<file path="config.mk">
export PLATFORM = ihp-sg13g2
export DESIGN_NAME = tiny_rv_wb
export DESIGN_NICKNAME = d
export VERILOG_FILES = /design/src/rtl/tiny_rv_pkg.sv /design/src/rtl/tiny_rv_load_ext.sv /design/src/rtl/tiny_rv_wb.sv
export SDC_FILE = /design/constraint.sdc
export NUM_CORES = 1
export LEC_CHECK = 0
export BUFFER_PORTS_ARGS = -buffer_cell sg13g2_buf_2
export CORE_ASPECT_RATIO = 0.6
export CORE_MARGIN = 25
export CORE_UTILIZATION = 45
export DETAILED_ROUTE_END_ITERATION = 12
export PLACE_DENSITY = 0.78
export SETUP_SLACK_MARGIN = 0.3
export SLEW_MARGIN = 30
export SYNTH_ARGS = -nofsm -noshare
export SYNTH_HDL_FRONTEND = slang
export SYNTH_SLANG_ARGS = --single-unit
export TNS_END_PERCENT = 50
</file>
<file path="constraint.sdc">
create_clock -name i_clk -period 1.15 [get_ports i_clk]
set_input_delay 0.23 -clock i_clk [delete_from_list [all_inputs] [get_ports i_clk]]
set_output_delay 0.23 -clock i_clk [all_outputs]
set_load 0.01 [all_outputs]
</file>
<file path="src/rtl/tiny_rv_pkg.sv">
// Shared types and encodings for the tiny RISC-V writeback stage.
package tiny_rv_pkg;

    // Load size/sign encodings carried in funct3.
    localparam logic [2:0] F3_LB  = 3'd0;
    localparam logic [2:0] F3_LH  = 3'd1;
    localparam logic [2:0] F3_LW  = 3'd2;
    localparam logic [2:0] F3_LBU = 3'd4;
    localparam logic [2:0] F3_LHU = 3'd5;

    // Writeback sequencer states.
    typedef enum logic {
        ST_IDLE      = 1'b0,
        ST_WAIT_LOAD = 1'b1
    } wb_state_e;

    // Context of a load captured at acceptance and used when data returns.
    typedef struct packed {
        logic [4:0] rd;
        logic [2:0] funct3;
        logic [1:0] addr_lo;
    } load_ctx_t;

    // True for the five funct3 values that name a real load.
    function automatic logic is_legal_load(input logic [2:0] funct3);
        case (funct3)
            F3_LB, F3_LH, F3_LW, F3_LBU, F3_LHU: is_legal_load = 1'b1;
            default:                             is_legal_load = 1'b0;
        endcase
    endfunction

endpackage

</file>
<file path="src/rtl/tiny_rv_load_ext.sv">
// Combinational load alignment and sign/zero extension.
module tiny_rv_load_ext
    import tiny_rv_pkg::*;
(
    input  logic [2:0]  funct3_i,
    input  logic [1:0]  addr_lo_i,
    input  logic [31:0] rdata_i,
    output logic [31:0] data_o,
    output logic        bad_o
);

    logic [7:0]  byte_lane;
    logic [15:0] half_lane;

    // Select the addressed byte and halfword out of the aligned word.
    always_comb begin
        // NOTE: every always_comb output gets a default first so no path can infer a latch.
        byte_lane = 8'h00;
        case (addr_lo_i)
            2'd0:    byte_lane = rdata_i[7:0];
            2'd1:    byte_lane = rdata_i[15:8];
            2'd2:    byte_lane = rdata_i[23:16];
            2'd3:    byte_lane = rdata_i[31:24];
            default: byte_lane = 8'h00;
        endcase
        half_lane = addr_lo_i[1] ? rdata_i[31:16] : rdata_i[15:0];
    end

    // Extend the selected lane according to the load size/sign.
    always_comb begin
        data_o = 32'h0000_0000;
        bad_o  = !is_legal_load(funct3_i);
        case (funct3_i)
            F3_LB:   data_o = {{24{byte_lane[7]}}, byte_lane};
            F3_LH:   data_o = {{16{half_lane[15]}}, half_lane};
            F3_LW:   data_o = rdata_i;
            F3_LBU:  data_o = {24'h00_0000, byte_lane};
            F3_LHU:  data_o = {16'h0000, half_lane};
            default: data_o = 32'h0000_0000;
        endcase
    end

endmodule

</file>
<file path="src/rtl/tiny_rv_wb.sv">
// Writeback stage: retires ALU results with one cycle of latency, stalls the
// pipe while a load is outstanding, extends returning load data, and exposes
// two forwarding ports (this cycle's write and last cycle's write).
module tiny_rv_wb
    import tiny_rv_pkg::*;
(
    input  logic        i_clk,
    input  logic        i_reset_n,
    input  logic        ex_valid,
    input  logic [4:0]  ex_rd,
    input  logic [31:0] ex_result,
    input  logic        ex_is_load,
    input  logic [2:0]  ex_funct3,
    input  logic [1:0]  ex_addr_lo,
    input  logic        i_dmem_rvalid,
    input  logic [31:0] i_dmem_rdata,
    output logic        o_wb_stall,
    output logic        wr_en,
    output logic [4:0]  wr_addr,
    output logic [31:0] wr_data,
    output logic [4:0]  of1_reg,
    output logic [31:0] of1_val,
    output logic [4:0]  of2_reg,
    output logic [31:0] of2_val,
    output logic [31:0] o_retire_cnt,
    output logic        o_err
);

    wb_state_e   state_q, state_d;
    load_ctx_t   ld_q, ld_d;
    logic        wr_en_q, wr_en_d;
    logic [4:0]  wr_addr_q, wr_addr_d;
    logic [31:0] wr_data_q, wr_data_d;
    logic [31:0] retire_q, retire_d;
    logic        err_q, err_d;
    logic [4:0]  of2_reg_q;
    logic [31:0] of2_val_q;

    logic        accept;
    logic [31:0] ext_data;
    logic        ext_bad;

    tiny_rv_load_ext u_load_ext (
        .funct3_i  (ld_q.funct3),
        .addr_lo_i (ld_q.addr_lo),
        .rdata_i   (i_dmem_rdata),
        .data_o    (ext_data),
        .bad_o     (ext_bad)
    );

    // Upstream is held for every cycle a load is outstanding.
    assign o_wb_stall = (state_q == ST_WAIT_LOAD);
    assign accept     = ex_valid && !o_wb_stall;

    // Next-state and writeback selection.
    always_comb begin
        state_d   = state_q;
        ld_d      = ld_q;
        wr_en_d   = 1'b0;
        wr_addr_d = wr_addr_q;
        wr_data_d = wr_data_q;
        retire_d  = retire_q;
        err_d     = err_q;

        case (state_q)
            ST_IDLE: begin
                // Read data with no load outstanding is a protocol error; drop it.
                if (i_dmem_rvalid) begin
                    err_d = 1'b1;
                end
                if (accept) begin
                    if (ex_is_load) begin
                        state_d = ST_WAIT_LOAD;
                        ld_d    = '{rd: ex_rd, funct3: ex_funct3, addr_lo: ex_addr_lo};
                    end else begin
                        wr_en_d   = (ex_rd != 5'd0);
                        wr_addr_d = ex_rd;
                        wr_data_d = ex_result;
                        retire_d  = retire_q + 32'd1;
                    end
                end
            end
            ST_WAIT_LOAD: begin
                if (i_dmem_rvalid) begin
                    state_d   = ST_IDLE;
                    wr_en_d   = (ld_q.rd != 5'd0);
                    wr_addr_d = ld_q.rd;
                    wr_data_d = ext_data;
                    retire_d  = retire_q + 32'd1;
                    if (ext_bad) begin
                        err_d = 1'b1;
                    end
                end
            end
            default: state_d = ST_IDLE;
        endcase
    end

    // State, writeback and counter registers; reset abandons any pending load.
    always_ff @(posedge i_clk or negedge i_reset_n) begin
        if (!i_reset_n) begin
            state_q   <= ST_IDLE;
            ld_q      <= '0;
            wr_en_q   <= 1'b0;
            wr_addr_q <= 5'd0;
            wr_data_q <= 32'h0000_0000;
            retire_q  <= 32'h0000_0000;
            err_q     <= 1'b0;
        end else begin
            // NOTE: non-blocking assignments so every register samples pre-edge values.
            state_q   <= state_d;
            ld_q      <= ld_d;
            wr_en_q   <= wr_en_d;
            wr_addr_q <= wr_addr_d;
            wr_data_q <= wr_data_d;
            retire_q  <= retire_d;
            err_q     <= err_d;
        end
    end

    // Newest forward mirrors the write port only while it is actually writing.
    assign of1_reg = wr_en_q ? wr_addr_q : 5'd0;
    assign of1_val = wr_en_q ? wr_data_q : 32'h0000_0000;

    // Previous-cycle forward covers a regfile read racing the write.
    always_ff @(posedge i_clk or negedge i_reset_n) begin
        if (!i_reset_n) begin
            of2_reg_q <= 5'd0;
            of2_val_q <= 32'h0000_0000;
        end else begin
            of2_reg_q <= of1_reg;
            of2_val_q <= of1_val;
        end
    end

    assign wr_en        = wr_en_q;
    assign wr_addr      = wr_addr_q;
    assign wr_data      = wr_data_q;
    assign of2_reg      = of2_reg_q;
    assign of2_val      = of2_val_q;
    assign o_retire_cnt = retire_q;
    assign o_err        = err_q;

endmodule

</file>
==> results.sh, run 1 <==
export IMPL_place_inst=803
export IMPL_start_util_pct=46.9
export IMPL_whs_ns=0.0607
export IMPL_crit_type="reg -> reg"
export IMPL_use_metal2_pct=28.7
export IMPL_cts_tree="built"
export IMPL_rows=29
export IMPL_p_sw_mw=3.66
export IMPL_htreeDepth=5
export IMPL_drive_gt1_share_pct=52.7
export IMPL_min_path_cells=2
export IMPL_p_seq_share_pct=42.5
export IMPL_r2r_setup_slack_ns=-0.19
export IMPL_top_usage_layer="Metal2"
export IMPL_crit_path_end_kind="flip-flop"
export IMPL_violations="max-fanout violations, negative setup slack"
export IMPL_drc_errors=0
export IMPL_syn_cell_area_um2=9720
export IMPL_dieArea_um2=39300
export IMPL_yosysSeqAreaShare_pct=60.0
export IMPL_critPathRequiredTime_ns=1.40
export IMPL_finalSetupTns_ns=-4.97
export IMPL_antenna_found_initial=0
export IMPL_synth_commonest_cells="dfrbpq_1, nand2_1, and2_1, o21ai_1, a22oi_1"
export IMPL_clkPwrFrac_pct=36.0
export IMPL_grt_pass1_vias=5884
export IMPL_die_height_um=164
export IMPL_syn_nets=583
export IMPL_cap_violations=0
export IMPL_drt_initial_drc_count=577
export IMPL_num_io_pins=225
export IMPL_worst_setup_path_start_kind="flip-flop"
export IMPL_yosys_area_top_type="dfrbpq_1"
export IMPL_avgViaCountPerCell=6.49
export IMPL_cts_num_sinks=119
export IMPL_pre_cts_ws_ns=-0.248
export IMPL_ant_nets=0
export IMPL_nWellTaps=0
export IMPL_crit_fanout=8
export IMPL_clk_pin_slew_ns=0.02
export IMPL_cts_root_buffer="buf_8"
export IMPL_wl_metal4_um=3480
export IMPL_p_int_mw=12.7
export IMPL_fin_crit_ns=1.34
export IMPL_power_density_nw_per_um2=941
export IMPL_wl_um=37700
export IMPL_grt_usage_pct=11.0
export IMPL_ys_seq_elements=119
export IMPL_worst_ep_arrival_time_ns=1.58
export IMPL_dr_pass1_iters=5
export IMPL_wl_per_cell_um=38.4
export IMPL_ys_types=29
export IMPL_synth_most_common_cell="dfrbpq_1"
export IMPL_place_hpwl_um=24300
export IMPL_p_leak_nw=453
export IMPL_use_metal3_pct=16.4
export IMPL_synth_top_area_share_pct=60.0
export IMPL_grt_metal4_usage_pct=0.452
export IMPL_report_final_slew_viol_count=0
export IMPL_instances_no_fill=982
export IMPL_hold_viol_final=0
export IMPL_setup_viol=56
export IMPL_ys_warn_count=1
export IMPL_clk_latency_ns=0.37
export IMPL_status="finished with violations"
export IMPL_grt_pass1_wl_um=47900
export IMPL_holdBufCountCts=0
export IMPL_gp_congestion=0.613
export IMPL_area_growth_pct=79.0
export IMPL_netlist_top_cells_area="dfrbpq_1, nand2_1, and2_1"
export IMPL_nets=1053
export IMPL_wl_metal3_um=14700
export IMPL_diodes=0
export IMPL_peakVddDrop_mv=14.5
export IMPL_reg2regPathDepth=14
export IMPL_pwr_share_comb_pct=21.5
export IMPL_max_slew_margin_rel_pct=89.1
export IMPL_dieWidth_um=240
export IMPL_drv_fanout=1
export IMPL_core_um2=20700
export IMPL_grt_setup_unrepaired="yes"
export IMPL_swShare_pct=22.4
export IMPL_vias=6378
export IMPL_tightest_slew_ns=0.272
export IMPL_skew_ns=0.0124
export IMPL_grt_ovfl_total=0
export IMPL_max_freq_mhz=748
export IMPL_synth_area_per_cell_um2=19.3
export IMPL_period_share_pct=116
export IMPL_worst_slack_ns=-0.187
export IMPL_port_buffers=224
export IMPL_wl_metal2_um=19500
export IMPL_grt_max_degree=17
export IMPL_synth_ff_type="dfrbpq_1"
export IMPL_netlist_instances=504
export IMPL_hold_path_class="in -> reg"
export IMPL_clock_path_buffers=3
export IMPL_cts_buffers=49
-- logic make-up after synthesis --
group                  after synthesis  synth area share [%]
AO/OA/AOI/OAI                      113                  11.7
XOR/XNOR                            32                  4.78
buffers and inverters               39                  3.02
flip-flops                         119                  60.0
multiplexers                        22                  4.11
AND/OR/NAND/NOR                    179                  16.4
-- per-stage QoR --
step | util (%) | area (um2) | total power, mW
finish | 83.9 | 17400 | 16.4
global route | 83.9 | 17400 | 16.8
CTS | 78.7 | 16300 | 15.7
detailed placement | 60.5 | 12500 | 9.08
global placement | 60.5 | 12500 | 8.98
floorplan | - | 9900 | 7.84
-- worst max-delay path, cell delays in order (launching register included) --
cell      delay, ns
dfrbpq_2       0.22
buf_8          0.09
buf_16         0.08
buf_16         0.07
and2_1         0.09
buf_1          0.07
buf_1          0.06
buf_1          0.06
buf_1          0.06
buf_1          0.06
buf_1          0.07
buf_1          0.08
buf_1          0.07
buf_1          0.07
buf_2          0.07
-- cells in the final DEF, fill, tap and decap left out, drive strengths merged, types with 5 or more instances in the layout --
cell	n
a21oi	22
a221oi	7
a22oi	33
and2	49
and3	5
and4	6
buf	505
dfrbpq	119
inv	12
mux2	22
nand2	67
nand3	17
nand4	8
nor2	8
nor2b	9
o21ai	49
xnor2	28
-- routing by layer --
metal	up-vias	share of wire (%)
Metal1	2809	-
Metal2	3099	52
Metal3	460	39
Metal4	10	9.2
Metal5	-	0.18
-- repair_timing --
item / in CTS / in global routing
resized for setup: 233 / 99
endpoints found under the setup margin: 225 / 227
pin swaps: 56 / 44
setup buffers: 75 / 45
-- area by class of cell --
type / instances / area (um2)
Timing Repair Buffer: 455 / 6070
Multi-Input combinational cell: 346 / 3770
Fill cell: 615 / 3340
Inverter: 3 / 20.0
Sequential cell: 119 / 5970
Clock buffer: 50 / 1510
Clock inverter: 9 / 49.0
-- power groups by stage --
stage                     Clock, mW  Combinational [mW]  Sequential (mW)
final                          5.89                3.52             6.96
after global routing           6.11                3.73             7.00
after CTS                      5.80                3.02             6.90
after detailed placement          0                2.23             6.85
after global placement            0                2.16             6.82
after floorplan                   0               0.930             6.91
-- final timing paths --
path,from,to
setup / recovery,wr_en,of2_val[21]
hold / removal,ex_addr_lo[0],ld_q[0]
setup reg to reg,wr_en,of2_val[21]
hold reg to reg,o_retire_cnt[26],o_retire_cnt[26]
max in group asynchronous,i_reset_n,of2_val[17]
min in group asynchronous,i_reset_n,wr_en
Note: power is estimated with default switching activity, not from simulation.
==> inputs of run 2 (changes only) <==
- RECOVER_POWER: unset -> 50
==> run 2 against run 1 <==
Net effect: first-iteration DRC count grew 0.35%; register-to-register slack about the same; non-clock buffer count unchanged; highest routed layer unchanged; maximum frequency down 0.23%; critical path type unchanged; global-route usage is the same; combinational power barely moved; the run still ends with max-fanout violations, negative setup slack unresolved; wire length increased by 0.21%; worst hold slack about the same; critical path depth decreased by 6.
==> results.sh, run 2 (synthesized netlist as in run 1, its figures left out) <==
export IMPL_status="finished with violations"
export IMPL_violations="max-fanout violations, negative setup slack"
export IMPL_die_height_um=164
export IMPL_cts_root_buffer="buf_8"
export IMPL_critPathRequiredTime_ns=1.37
export IMPL_p_int_mw=12.7
export IMPL_whs_ns=0.0606
export IMPL_drv_fanout=1
export IMPL_tightest_slew_ns=0.271
export IMPL_area_growth_pct=78.5
export IMPL_wl_um=37800
export IMPL_worst_setup_path_start_kind="flip-flop"
export IMPL_wl_metal4_um=3210
export IMPL_drive_gt1_share_pct=51.9
export IMPL_nets=1053
export IMPL_pwr_share_comb_pct=21.5
export IMPL_drt_initial_drc_count=579
export IMPL_report_final_slew_viol_count=0
export IMPL_rows=29
export IMPL_min_path_cells=2
export IMPL_dpl_cell_area_um2=12500
export IMPL_period_share_pct=117
export IMPL_port_buffers=224
export IMPL_hp_start="ex_addr_lo[0]"
export IMPL_fin_util_pct=83.7
export IMPL_wl_per_cell_um=38.5
export IMPL_clock_path_buffers=3
export IMPL_final_area_um2=17400
export IMPL_mostFrequentLayoutCells="buf_2, buf_1, buf_8, dfrbpq_2, nand2_1"
export IMPL_layout_cells_most_common="buf_2"
export IMPL_ant_nets=0
export IMPL_cts_num_sinks=119
export IMPL_crit_type="reg -> reg"
export IMPL_finalSetupTns_ns=-4.79
export IMPL_crit_fanout=3
export IMPL_start_util_pct=46.9
export IMPL_p_leak_nw=453
export IMPL_max_freq_mhz=746
export IMPL_worst_slack_ns=-0.190
export IMPL_dr_pass1_iters=5
export IMPL_power_density_nw_per_um2=943
export IMPL_avgViaCountPerCell=6.42
export IMPL_antenna_found_initial=0
export IMPL_worst_ep_arrival_time_ns=1.56
export IMPL_nWellTaps=0
export IMPL_total_power_mw=16.4
export IMPL_dieArea_um2=39300
export IMPL_vias=6308
export IMPL_dieWidth_um=240
export IMPL_clk_pin_slew_ns=0.03
export IMPL_skew_ns=0.0134
export IMPL_crit_path_start="o_retire_cnt[9]"
export IMPL_grt_usage_pct=11.0
export IMPL_r2r_start="o_retire_cnt[9]"
export IMPL_gp_congestion=0.613
export IMPL_cap_violations=0
export IMPL_p_sw_mw=3.67
export IMPL_holdBufCountCts=0
export IMPL_p_seq_share_pct=42.5
export IMPL_diodes=0
export IMPL_grt_pass1_vias=5884
export IMPL_setup_viol=55
export IMPL_grt_setup_unrepaired="yes"
export IMPL_hold_viol_final=0
export IMPL_num_io_pins=225
export IMPL_grt_pass1_wl_um=47900
export IMPL_cts_tree="built"
export IMPL_hold_path_class="in -> reg"
export IMPL_wl_metal3_um=14700
export IMPL_htreeDepth=5
export IMPL_wl_metal2_um=19800
export IMPL_reg2regPathDepth=8
export IMPL_crit_path_end_kind="flip-flop"
export IMPL_swShare_pct=22.4
export IMPL_drc_errors=0
export IMPL_fin_crit_ns=1.34
export IMPL_core_um2=20700
export IMPL_cts_buffers=49
export IMPL_place_hpwl_um=24300
export IMPL_max_slew_margin_rel_pct=89.2
export IMPL_grt_ovfl_total=0
export IMPL_peakVddDrop_mv=14.6
export IMPL_grt_max_degree=17
export IMPL_clk_latency_ns=0.37
export IMPL_clkPwrFrac_pct=36.0
-- run 2: critical path: stages (launching register included) --
cell and delay, ns:
dfrbpq_1 0.21, and2_2 0.14, nand4_1 0.12, buf_2 0.12
buf_1 0.09, buf_1 0.08, nor3_2 0.15, nand3_1 0.14
xnor2_1 0.14
-- run 2: worst paths after layout --
| check | endpoint | slack [ns] |
|---|---|---|
| worst max register to register | o_retire_cnt[19] | -0.19 |
| worst min register to register | o_retire_cnt[26] | 0.28 |
| min in group asynchronous | wr_data[7] | 0.32 |
| worst min-delay path | ld_q[0] | 0.06 |
| worst max-delay path | o_retire_cnt[19] | -0.19 |
| max in group asynchronous | of2_val[17] | 0.36 |
-- run 2: metrics by stage --
step	cells	setup slack [ns]
after floorplan	504	-0.0628
after global placement	803	-0.153
after detailed placement	803	-0.248
after CTS	937	-0.161
after global routing	982	-0.261
final	982	-0.190
-- run 2: layout make-up --
cell class,instances,area (um2)
repair buffers,455,6030
flip-flops and latches,119,5970
multi-input cells,346,3770
fillers,623,3380
clock buffers,50,1510
clock inverters,9,49.0
inverters,3,20.0
-- run 2: timing repair --
| action | in CTS | in global routing |
|---|---|---|
| pin swaps | 56 | 44 |
| resized for setup | 233 | 99 |
| setup endpoints to repair | 225 | 227 |
| setup buffers | 75 | 45 |
-- run 2: routing by layer --
layer | part of all wire, % | track usage, %
Metal2 | 52 | 28.7
Metal3 | 39 | 16.4
Metal4 | 8.5 | 0.452
Metal5 | 0.13 | 0
-- run 2: power groups by stage --
stage                     clock (mW)  sequential, mW  combinational, mW
final                           5.89            6.96               3.51
after global routing            6.11            7.00               3.72
after CTS                       5.80            6.90               3.02
after detailed placement           0            6.85               2.23
after global placement             0            6.82               2.16
after floorplan                    0            6.91              0.930
==> inputs of run 3 (changes only) <==
- CTS_CLUSTER_DIAMETER: unset -> 30
- GPL_TIMING_DRIVEN: unset -> 0
==> run 3 against run 2 <==
Net effect: the run still ends with max-fanout violations, negative setup slack unresolved; sequential power grew 0.6%; cell count shrank 1.0%; critical path type unchanged; via count shrank 1.2%; largest power group unchanged; die area is the same; maximum frequency shrank 1.7%; global-route usage grew 0.44 points; flip-flop and latch count is the same; clock power is essentially flat.
==> results.sh, run 3 (synthesized netlist as in run 1, its figures left out) <==
export IMPL_tightest_slew_ns=0.303
export IMPL_worst_setup_path_start_kind="flip-flop"
export IMPL_hold_viol_final=0
export IMPL_gp_congestion=0.610
export IMPL_crit_path_end_kind="flip-flop"
export IMPL_peakVddDrop_mv=17.7
export IMPL_path_cells="and2_1, buf_8, nand4_1, buf_1, buf_1, nor3_2, buf_2, nand2_2, xnor2_1"
export IMPL_diodes=0
export IMPL_cts_root_buffer="buf_8"
export IMPL_htreeDepth=5
export IMPL_cts_buffers=49
export IMPL_reg2reg_to="o_retire_cnt[18]"
export IMPL_dpl_cell_area_um2=12300
export IMPL_grt_pass1_vias=5812
export IMPL_nets=1044
export IMPL_power_density_nw_per_um2=955
export IMPL_drt_initial_drc_count=506
export IMPL_nWellTaps=0
export IMPL_min_to="o_wb_stall"
export IMPL_critPathRequiredTime_ns=1.39
export IMPL_finalSetupTns_ns=-9.14
export IMPL_r2r_start="o_retire_cnt[6]"
export IMPL_max_slew_margin_rel_pct=87.9
export IMPL_wl_per_cell_um=40.7
export IMPL_crit_fanout=4
export IMPL_status="finished with violations"
export IMPL_rows=29
export IMPL_min_path_cells=2
export IMPL_pre_cts_ws_ns=-0.614
export IMPL_drc_errors=0
export IMPL_n_fill_cell=595
export IMPL_mostFrequentLayoutCells="buf_2, buf_8, buf_1, dfrbpq_2, o21ai_1"
export IMPL_dr_pass1_iters=5
export IMPL_fin_crit_ns=1.36
export IMPL_cp_common_cell="buf_1"
export IMPL_hp_start="i_dmem_rvalid"
export IMPL_max_stage_delay_ns=0.20
export IMPL_setup_viol=91
export IMPL_vias=6235
export IMPL_r2r_setup_slack_ns=-0.21
export IMPL_cp_top_family="simple AND/OR/NAND/NOR gates"
export IMPL_num_io_pins=225
export IMPL_core_um2=20700
export IMPL_grt_max_degree=17
export IMPL_layout_cells_most_common="buf_2"
export IMPL_crit_path_start="o_retire_cnt[6]"
export IMPL_critPathSlowestCell="dfrbpq_2"
export IMPL_grt_setup_unrepaired="yes"
export IMPL_drv_fanout=1
export IMPL_die_height_um=164
export IMPL_period_share_pct=119
export IMPL_crit_buf_inv=4
export IMPL_drive_gt1_share_pct=54.8
export IMPL_reg2regPathDepth=9
export IMPL_wl_um=39600
export IMPL_clk_latency_ns=0.37
export IMPL_antenna_found_initial=0
export IMPL_start_util_pct=46.9
export IMPL_violations="max-fanout violations, negative setup slack"
export IMPL_port_buffers=224
export IMPL_worst_ep_arrival_time_ns=1.61
export IMPL_grt_pass1_wl_um=49200
export IMPL_area_growth_pct=81.0
export IMPL_max_freq_mhz=733
export IMPL_report_final_slew_viol_count=0
export IMPL_avgViaCountPerCell=6.41
export IMPL_multi_input_area_um2=3840
export IMPL_cts_num_sinks=119
export IMPL_dieArea_um2=39300
export IMPL_fin_util_pct=84.8
export IMPL_ff_latch_area_um2=5970
export IMPL_skew_ns=0.00752
export IMPL_worst_slack_ns=-0.214
export IMPL_dieWidth_um=240
export IMPL_p_leak_nw=449
export IMPL_hold_path_class="in -> reg"
export IMPL_clk_pin_slew_ns=0.02
export IMPL_grt_usage_pct=11.4
export IMPL_clock_path_buffers=3
export IMPL_place_hpwl_um=25600
export IMPL_final_area_um2=17600
export IMPL_crit_type="reg -> reg"
export IMPL_cts_tree="built"
export IMPL_ant_nets=0
export IMPL_cap_violations=0
export IMPL_holdBufCountCts=0
export IMPL_grt_ovfl_total=0
run 3: changes by cell type in the layout (fill, tap and decap cells not counted), moves of 6 or more:
cell,previous run,this run
nand2_1,50,34
nand2_2,17,33
buf_1,126,112
buf_16,38,44
run 3: final cells by class:
cell class | instances | area share (%)
Timing Repair Buffer | 410 | 30.1
Clock buffer | 49 | 8.55
Sequential cell | 119 | 33.9
Multi-Input combinational cell | 346 | 21.8
Buffer | 36 | 5.02
Inverter | 3 | 0.237
Clock inverter | 9 | 0.279
run 3: worst max path at each step:
stage,slack [ns],endpoint,cells past startpoint
CTS,-0.15,of1_val[24],6
finish,-0.21,o_retire_cnt[18],9
detailed placement,-0.61,wr_data[10],7
floorplan,-0.06,o_retire_cnt[25],5
global placement,-0.75,ld_q[2],1
global route,-0.24,o_retire_cnt[18],9
run 3: worst reg2reg max path, stage delays in order (launching register included):
cell	delay, ns
dfrbpq_2	0.20
and2_1	0.11
buf_8	0.08
nand4_1	0.19
buf_1	0.13
buf_1	0.09
nor3_2	0.15
buf_2	0.12
nand2_2	0.05
xnor2_1	0.10
run 3: through the flow:
stage / hold WS [ns] / std cells / power [mW]
floorplan: 0.277 / 504 / 7.84
global route: 0.0351 / 972 / 17.3
global placement: 0.272 / 728 / 8.92
detailed placement: 0.273 / 776 / 9.10
CTS: 0.0245 / 914 / 15.8
finish: 0.0487 / 972 / 16.8
run 3: per-layer routing:
layer	vias up	global-route usage, %	wire [um]
Metal3	383	17.8	16200
Metal4	4	0.780	3310
Metal5	-	0	55
Metal2	3055	28.6	20000
Metal1	2793	-	-
run 3: what timing repair did:
item,in CTS,in global routing
setup endpoints to repair,282,255
pin swaps,61,60
setup buffers,80,58
gates resized for setup,247,142
run 3: where the power goes:
part           switching [mW]  internal (mW)
sequential              0.401           6.60
combinational            1.67           2.23
clock                    1.75           4.14
total                    3.82           13.0
